## src/rtl/key_scanner.sv

```systemverilog
// key_scanner: synchronises, debounces and priority-encodes seven push-buttons
// into a Hack keyboard code, with a one-cycle press strobe and typematic repeat.
// Ports: clk (rising edge); rst (synchronous, active-high); key[6:0] raw levels;
//        stable[6:0] debounced keys (1 = pressed); code[15:0] keyboard code (0 = none);
//        press: one-cycle strobe on a new key code or on an auto-repeat.
// Latency: raw change -> stable after 2+DB_CYCLES edges -> code/press one edge later.
module key_scanner #(
  parameter int DB_CYCLES    = 1000000,
  parameter int REPEAT_DELAY = 50000000,
  parameter int REPEAT_RATE  = 10000000,
  parameter int ACTIVE_LOW   = 1
) (
  input  logic        clk,
  input  logic        rst,
  input  logic [6:0]  key,
  output logic [6:0]  stable,
  output logic [15:0] code,
  output logic        press
);

  localparam int DBW  = (DB_CYCLES < 2) ? 1 : $clog2(DB_CYCLES);
  localparam int RMAX = (REPEAT_DELAY > REPEAT_RATE) ? REPEAT_DELAY : REPEAT_RATE;
  localparam int RCW  = (RMAX < 2) ? 1 : $clog2(RMAX);

  localparam logic [DBW-1:0] DB_LAST = DBW'(DB_CYCLES - 1);
  localparam logic [RCW-1:0] RD_LAST = RCW'(REPEAT_DELAY - 1);
  localparam logic [RCW-1:0] RR_LAST = RCW'(REPEAT_RATE - 1);

  // Raw level of a released button; the synchroniser starts out "released".
  localparam logic [6:0] REL_LEVEL = (ACTIVE_LOW != 0) ? 7'h7F : 7'h00;

  typedef enum logic [1:0] {
    S_IDLE,
    S_DELAY,
    S_REPEAT
  } rpt_state_e;

  logic [6:0]     sync1_q, sync2_q;
  logic [6:0]     lvl;
  logic [6:0]     stable_q, stable_d;
  logic [DBW-1:0] db_cnt_q [7];
  logic [DBW-1:0] db_cnt_d [7];
  logic [15:0]    code_q, code_d;
  logic           press_q, press_d;
  rpt_state_e     state_q, state_d;
  logic [RCW-1:0] rcnt_q, rcnt_d;

  // Synchronised level normalised so that 1 = pressed.
  assign lvl = (ACTIVE_LOW != 0) ? ~sync2_q : sync2_q;

  // Per-key debounce: the counter measures how long the synchronised level
  // has disagreed with the debounced level; any agreement clears it.
  always_comb begin
    stable_d = stable_q;
    for (int i = 0; i < 7; i++) begin
      db_cnt_d[i] = '0;
      if (lvl[i] != stable_q[i]) begin
        if (db_cnt_q[i] == DB_LAST) begin
          stable_d[i] = lvl[i];
        end else begin
          db_cnt_d[i] = db_cnt_q[i] + 1'b1;
        end
      end
    end
  end

  // Priority encoder: lowest-index pressed key wins.
  always_comb begin
    code_d = 16'd0;
    casez (stable_q)
      7'b??????1: code_d = 16'd130;  // left
      7'b?????10: code_d = 16'd131;  // up
      7'b????100: code_d = 16'd132;  // right
      7'b???1000: code_d = 16'd133;  // down
      7'b??10000: code_d = 16'd128;  // newline
      7'b?100000: code_d = 16'd129;  // backspace
      7'b1000000: code_d = 16'd140;  // escape
      default:    code_d = 16'd0;
    endcase
  end

  // Typematic repeat. A code change always takes precedence over a repeat
  // expiry on the same edge, so the two can never produce two pulses.
  always_comb begin
    state_d = state_q;
    rcnt_d  = rcnt_q;
    press_d = 1'b0;
    if (code_d == 16'd0) begin
      state_d = S_IDLE;
      rcnt_d  = '0;
    end else if (code_d != code_q) begin
      press_d = 1'b1;
      rcnt_d  = '0;
      state_d = S_DELAY;
    end else begin
      case (state_q)
        S_DELAY: begin
          if (rcnt_q == RD_LAST) begin
            press_d = 1'b1;
            rcnt_d  = '0;
            state_d = S_REPEAT;
          end else begin
            rcnt_d = rcnt_q + 1'b1;
          end
        end
        S_REPEAT: begin
          if (rcnt_q == RR_LAST) begin
            press_d = 1'b1;
            rcnt_d  = '0;
          end else begin
            rcnt_d = rcnt_q + 1'b1;
          end
        end
        default: begin
          // Unchanged nonzero code while idle cannot occur; hold still.
          rcnt_d = '0;
        end
      endcase
    end
  end

  always_ff @(posedge clk) begin
    if (rst) begin
      sync1_q  <= REL_LEVEL;
      sync2_q  <= REL_LEVEL;
      stable_q <= '0;
      code_q   <= '0;
      press_q  <= 1'b0;
      state_q  <= S_IDLE;
      rcnt_q   <= '0;
      for (int i = 0; i < 7; i++) begin
        db_cnt_q[i] <= '0;
      end
    end else begin
      sync1_q  <= key;
      sync2_q  <= sync1_q;
      stable_q <= stable_d;
      code_q   <= code_d;
      press_q  <= press_d;
      state_q  <= state_d;
      rcnt_q   <= rcnt_d;
      for (int i = 0; i < 7; i++) begin
        db_cnt_q[i] <= db_cnt_d[i];
      end
    end
  end

  assign stable = stable_q;
  assign code   = code_q;
  assign press  = press_q;

endmodule

```

## config.mk

```make
export PLATFORM = ihp-sg13g2
export DESIGN_NAME = key_scanner
export DESIGN_NICKNAME = d
export VERILOG_FILES = /design/src/rtl/key_scanner.sv
export SDC_FILE = /design/constraint.sdc
export NUM_CORES = 1
export LEC_CHECK = 0
export ABC_AREA = 1
export BUFFER_PORTS_ARGS = -buffer_cell sg13g2_buf_2
export CORE_MARGIN = 20
export CORE_UTILIZATION = 40
export CTS_CLUSTER_DIAMETER = 100
export DETAILED_ROUTE_END_ITERATION = 10
export GPL_TIMING_DRIVEN = 0
export PLACE_DENSITY = 0.67
export SLEW_MARGIN = 20
export SYNTH_ARGS = -nofsm -noshare
export SYNTH_HDL_FRONTEND = slang
export SYNTH_SLANG_ARGS = --single-unit
```

## constraint.sdc

```tcl
create_clock -name clk -period 2.3 [get_ports clk]
set_input_delay 0 -clock clk [delete_from_list [all_inputs] [get_ports clk]]
set_output_delay 0 -clock clk [all_outputs]
set_load 0.1 [all_outputs]
```

Word level (Yosys, flattened, before mapping)
Memories as Yosys holds them, arrays and structs flattened.
Cells that the tools add are included.
{"block": "op_classes", "add_sub_neg": 8, "eq_ne": 25, "muxes": 35, "bitwise": 8, "reduce_logical": 14}
{"op": "$mux W20", "n": 21}
{"op": "$add A20 B1 Y20 const B", "n": 7}
{"op": "$eq A20 B20 Y1 const B", "n": 7}
{"op": "$pmux W8 S7", "n": 1}
{"op": "$mux W26", "n": 2}
{"op": "$pmux W26 S2", "n": 1}
{"op": "$add A26 B1 Y26 const B", "n": 1}
{"op": "$eq A26 B24 Y1 const B", "n": 1}
{"op": "$eq A26 B26 Y1 const B", "n": 1}
{"op": "$reduce_and A2 Y1", "n": 9}
{"op": "$logic_not A16 Y1", "n": 1}
{"op": "$ne A16 B16 Y1", "n": 1}
{"op": "$mux W1", "n": 9}
{"op": "$eq A7 B7 Y1 const B", "n": 1}
{"op": "$ne A1 B1 Y1", "n": 7}
{"op": "$not A7 Y7", "n": 1}
{"op": "$or A1 B1 Y1", "n": 7}
{"op": "$eq A6 B6 Y1 const B", "n": 1}
{"op": "$eq A5 B5 Y1 const B", "n": 1}
{"op": "$eq A2 B2 Y1 const B", "n": 2}
{"op": "$eq A4 B4 Y1 const B", "n": 1}
{"op": "$reduce_bool A2 Y1", "n": 2}
{"op": "$eq A3 B3 Y1 const B", "n": 1}
{"op": "$reduce_or A3 Y1", "n": 1}
{"op": "other kinds (3)", "n": 3}
{"block": "totals", "reg_bits": 66, "ramBits": 140, "input_bits": 9, "wordCells": 105, "mem_count": 1}
{"name": "db_cnt_q", "words": 7, "width": 20, "read_ports": 7, "rd_clocked_by_memory_dff": 0, "write_ports": 7, "line": "41", "source": "logic [DBW-1:0] db_cnt_q [7];"}

Longest topological paths before layout
{"block": "logic_depth", "word_depth": 5, "depth_mapped": 15}

Worst setup path after synthesis
Ideal clock, no wire load.
{"block": "synth_path", "path_kind": "register to register", "from": "register stable_q[0], in the netlist stable[0]", "to": "register rcnt_q[18]", "setup_time_ps": 129, "arrival_ps": 1731, "required_ps": 2171, "path_slack_ps": 440, "path_stages_with_launch": 11, "n_path_buf": 0, "cell_sequence": "dfrbpq_1 nor2_1 nand3_1 nor4_1 xor2_1 nand3_1 nor2_1 nand2_1 nor2_2 inv_1 nor3_1"}
{"block": "synth_via", "elab_chain_len": 4, "elab_cells_between_ends": 10, "cone_classes": "7 x eq/ne; 1 x mux; 2 x reduce/logical"}
{"item": "start, declared", "line": "40", "source": "logic [6:0] stable_q, stable_d;"}
{"item": "start signal, assigned", "line": "137", "source": "stable_q <= stable_d;"}
{"item": "$eq A7 B7 Y1, or another cell as far along", "line": "70", "source": "casez (stable_q)"}
{"item": "$pmux W8 S7 *", "line": "70"}
{"item": "$ne A16 B16 Y1 / $logic_not A16 Y1 (equally long branches)", "line": "91, 88"}
{"item": "$reduce_or A3 Y1 (no source line) *"}
{"item": "end signal, assigned", "line": "141", "source": "rcnt_q <= rcnt_d;"}
{"item": "end, declared", "line": "46", "source": "logic [RCW-1:0] rcnt_q, rcnt_d;"}
Mark *: on every way between the ends. The rest lies on a longest branch, timed or not.
A chain may end at the register's enable or synchronous reset.

Final worst setup path
{"block": "layout_path", "from": "register stable_q[0], in the netlist stable[0]", "to": "register rcnt_q[11]"}
Same word-level chain as after synthesis.

==> results.env <==
CRITICAL_PATH_CLASS='reg2reg'
PERIOD_SHARE=0.8428
INTERNAL_POWER_W=0.006677
TIMING_WORST_SLEW_PIN_VALUE_NS=0.3414
MAX_CLOCK_FREQ_GHz=0.5159
FINAL_HOLD_VIOL_COUNT=0
NETSWITCHINGFRACTION=0.1423
PWR-SHARE-COMB=0.016
DRC=0
DIE_HEIGHT_UM=243.7
DRV_FANOUT=1
PWR-SHARE-SEQ=0.589
SYNTHESIS.INSTANCES=1049
POST_SYNTHESIS_TO_FINAL_LAYOUT_AREA_GROWTH_PCT=20.81
DETAILED_PLACE_HPWL_UM=17810
LEAKAGE_POWER_nW=1376
WP_DATA_ARRIVAL_NS=2.17
NETLIST.TOP_CELL.BY_AREA='sg13g2_dfrbpq_1'
PLACEDCELLCOUNT=1289
PATH_MAX_FANOUT=8
VIOLATIONS='fanout limit'
GP_CONGESTION=0.4611
ROUTED_WIRE_LENGTH_UM=23260
GR-USAGE-ALL-LAYERS=0.05459
CLOCK_TREE.HTREE_LEVEL_COUNT=5
INITIAL_UTIL=0.4071
CLOCKPOWERSHARE=0.395
ENDPOINT_KIND='register'
IO_PINS=33
TAP_CELLS=0
FILLERINSTANCES=2363
GLOBALROUTEOVERFLOWTOTAL=0
ANTENNA_VIOLATING_NETS_POST_ROUTE=0
PLACEMENT.SETUP.WORST_SLACK_NS=0.1673
DETAIL_ROUTE.WL_PER_CELL_UM=17.23
CP_CELL_SEQUENCE='nor2_1, nand3_1, buf_4, nor4_2, xor2_1, nand3_1, nor2_1, nand2_1, nor2_2, inv_1, buf_1, nor3_1'
FLOORPLAN.CORE_AREA_UM2=40770
TIMING.CRITICAL_PATH.REQUIRED_NS=2.53
FINAL.HOLD.WORST_SLACK_NS=0.1592
CLK_PIN_SLEW_NS=0.03
POST_ROUTE_CELLS_DRIVE_ABOVE_1_SHARE=0.09037
DETAIL_ROUTE.ITER0.VIOLATIONS=285
SYNTH_FLOP_CELL='sg13g2_dfrbpq_1'
SYNTH_SEQ_AREA_SHARE=0.5755
DRT-VIAS-PER-INSTANCE=4.929
VIAS=6654
FP.DIEW_UM=243.7
PLACEMENT_ROWS=53
POSTPLACECELLAREA_UM2=18380
CAP_VIOL_MAX_COUNT=0
GRT_FIRST_PASS_WIRELENGTH_UM=38940
POSTSYNTHREGISTERBITS=195
SYNTH_CELL_TYPES=29
CTS_TREE='done'
CRITICAL-PATH-SLOWEST-CELL='sg13g2_dfrbpq_1'
NUM_ANTENNA_CELLS=0
TIMING.FINAL.WS_SETUP_NS=0.3615
TIMING.CLOCK.SKEW_NS=0.005832
P_PER_AREA_nW_PER_UM2=388.3
MIN_TCLK_POST_ROUTE_NS=1.939
TIMING.CRITICAL_PATH.FROM_TYPE='register'
SWITCHING_PWR_W=0.001108
TIMING.CRITICAL_PATH.SLOWEST_CELL_DELAY_NS=0.23
RUN_STATUS='complete, but fails checks'
DESIGN.FINAL.NETS=1358
FIRST_GLOBAL_VIAS=6827
SYNTHESIS.YOSYS.WARNINGS=1
FINISH.INSTANCE_AREA_UM2=20050
CTS.SINKS=195
SYNTHDOMINANTCELLAREASHARE=0.5755
FF2FF_PATH_DEPTH=12
DIE-AREA_UM2=59390
CTS_MADE_BUFFERS=49
CTS-ROOT-TO-SINK-BUFFERS=3
SYN-CELL-AREA_UM2=16600
NUMBER_OF_ANTENNA_VIOLATIONS_AT_THE_FIRST_CHECK_IN_GLOBAL_ROUTING=0
HOLD_CLASS='in2reg'
YS_TOP_CELLS_BY_AREA='sg13g2_dfrbpq_1, sg13g2_nor2_1, sg13g2_nor3_1'
FINAL_MAX_SLEW_VIOL_COUNT=0
CTS-ROOT-BUF='sg13g2_buf_8'
WORSTSKEWPAIRLATENCY_NS=0.37
TIMING.HOLD.WORST_PATH_DEPTH=3
AVERAGE_CELL_AREA_AFTER_SYNTHESIS_UM2=15.82
DRT_PASS1_ITERATIONS=4
IO_BUFFER_COUNT=20
TIMING.FINAL.SETUP_VIOLATIONS=0
VDD.IR_DROP.WORST_mV=3.658
GRT_START_MAX_NET_PINS=17
STDCELL_COUNT=1350
MAX_SLEW_MARGIN=0.8638
## Yosys cell counts, types with 9 or more instances
master	count
sg13g2_nand2_1	74
sg13g2_o21ai_1	11
sg13g2_a21oi_1	29
sg13g2_nor2b_1	9
sg13g2_inv_1	158
sg13g2_nand4_1	21
sg13g2_nand3_1	42
sg13g2_nand2b_1	29
sg13g2_buf_1	26
sg13g2_nand2_2	9
sg13g2_nor4_1	12
sg13g2_and2_1	18
sg13g2_nor3_1	144
sg13g2_dfrbpq_1	195
sg13g2_nor2_1	206
sg13g2_nor3_2	25
## registers in the layout, summed over array words and instances (netlist names)
register,flops
db_cnt_q,140
rcnt_q,26
stable,7
sync1_q,7
sync2_q,7
code,5
state_q,2
press,1
## repair_timing
action	CTS	global route
setup endpoints to repair	0	18
hold buffers	8	0
endpoints found under the hold margin	10	0
setup buffers	0	1
resized for setup	0	1
## final timing paths
| kind | start | endpoint | slack (ns) |
|---|---|---|---|
| min reg2reg | sync1_q[5]$_SDFF_PP1_ | sync2_q[5]$_SDFF_PP1_ | 0.26 |
| max | stable[0]$_SDFFE_PP0P_ | rcnt_q[11]$_SDFF_PP0_ | 0.36 |
| max reg2reg | stable[0]$_SDFFE_PP0P_ | rcnt_q[11]$_SDFF_PP0_ | 0.36 |
| min | key[2] | sync1_q[2]$_SDFF_PP1_ | 0.16 |
## layer usage
| metal | GRT usage | part of all wire | wire length (um) |
|---|---|---|---|
| Metal5 | 0 | 0 | 0 |
| Metal4 | 0.0002966 | 0.026 | 595 |
| Metal3 | 0.08047 | 0.39 | 8993 |
| Metal2 | 0.1446 | 0.59 | 13680 |
## cell usage in the layout, fill, tap and decap left out, types with 20 or more instances in the layout
cell type,instances
sg13g2_inv_1,161
sg13g2_nand3_1,42
sg13g2_buf_2,20
sg13g2_tiehi,195
sg13g2_nand2_1,74
sg13g2_nand4_1,21
sg13g2_dfrbpq_1,195
sg13g2_nor3_1,144
sg13g2_nor3_2,25
sg13g2_nor2_1,206
sg13g2_nand2b_1,29
sg13g2_buf_1,42
sg13g2_a21oi_1,29
sg13g2_buf_8,33
## area by class of cell
class,count,area (um2),area share
Clock buffer,49,1504,0.07501
Multi-Input combinational cell,667,5986,0.2985
Buffer,26,188.7,0.009410
Sequential cell,195,9553,0.4764
Clock inverter,3,16.33,0.0008143
Timing Repair Buffer,45,442.7,0.02208
Inverter,159,867.3,0.04325
Tie cell,206,1495,0.07456
## power by group through the flow
| stage | sequential (W) | clock (W) | combinational (W) |
|---|---|---|---|
| 2_1_floorplan | 0.00463 | 0 | 0.0000923 |
| 3_3_place_gp | 0.00463 | 0 | 0.000106 |
| 3_5_place_dp | 0.00463 | 0 | 0.000110 |
| 4_1_cts | 0.00459 | 0.00313 | 0.000119 |
| 5_1_grt | 0.00459 | 0.00327 | 0.000139 |
| 6_report | 0.00459 | 0.00307 | 0.000123 |
## worst max-delay path, delay by kind of cell (launching register included)
family / cells / cell delay, ns
AND/OR/NAND/NOR: 8 / 1.10
buffers and inverters: 3 / 0.33
flip-flops: 1 / 0.23
XOR/XNOR: 1 / 0.15
## kinds of logic after synthesis
kind of cell | after synthesis | synth area share
other cells | 2 | 0.0008745
simple gates | 610 | 0.3233
compound gates | 42 | 0.02350
buf+inv | 185 | 0.06362
xor+xnor | 15 | 0.01312
flops | 195 | 0.5755
## per-stage QoR
step | utilization | power, W | setup TNS [ns]
4_1_cts | 0.4912 | 0.007836 | 0
3_5_place_dp | 0.4507 | 0.004739 | 0
6_report | 0.4918 | 0.007786 | 0
5_1_grt | 0.4918 | 0.007995 | -0.02036
3_3_place_gp | 0.4478 | 0.004735 | 0
2_1_floorplan | - | 0.004720 | 0
(Power assumes the default switching activity.)
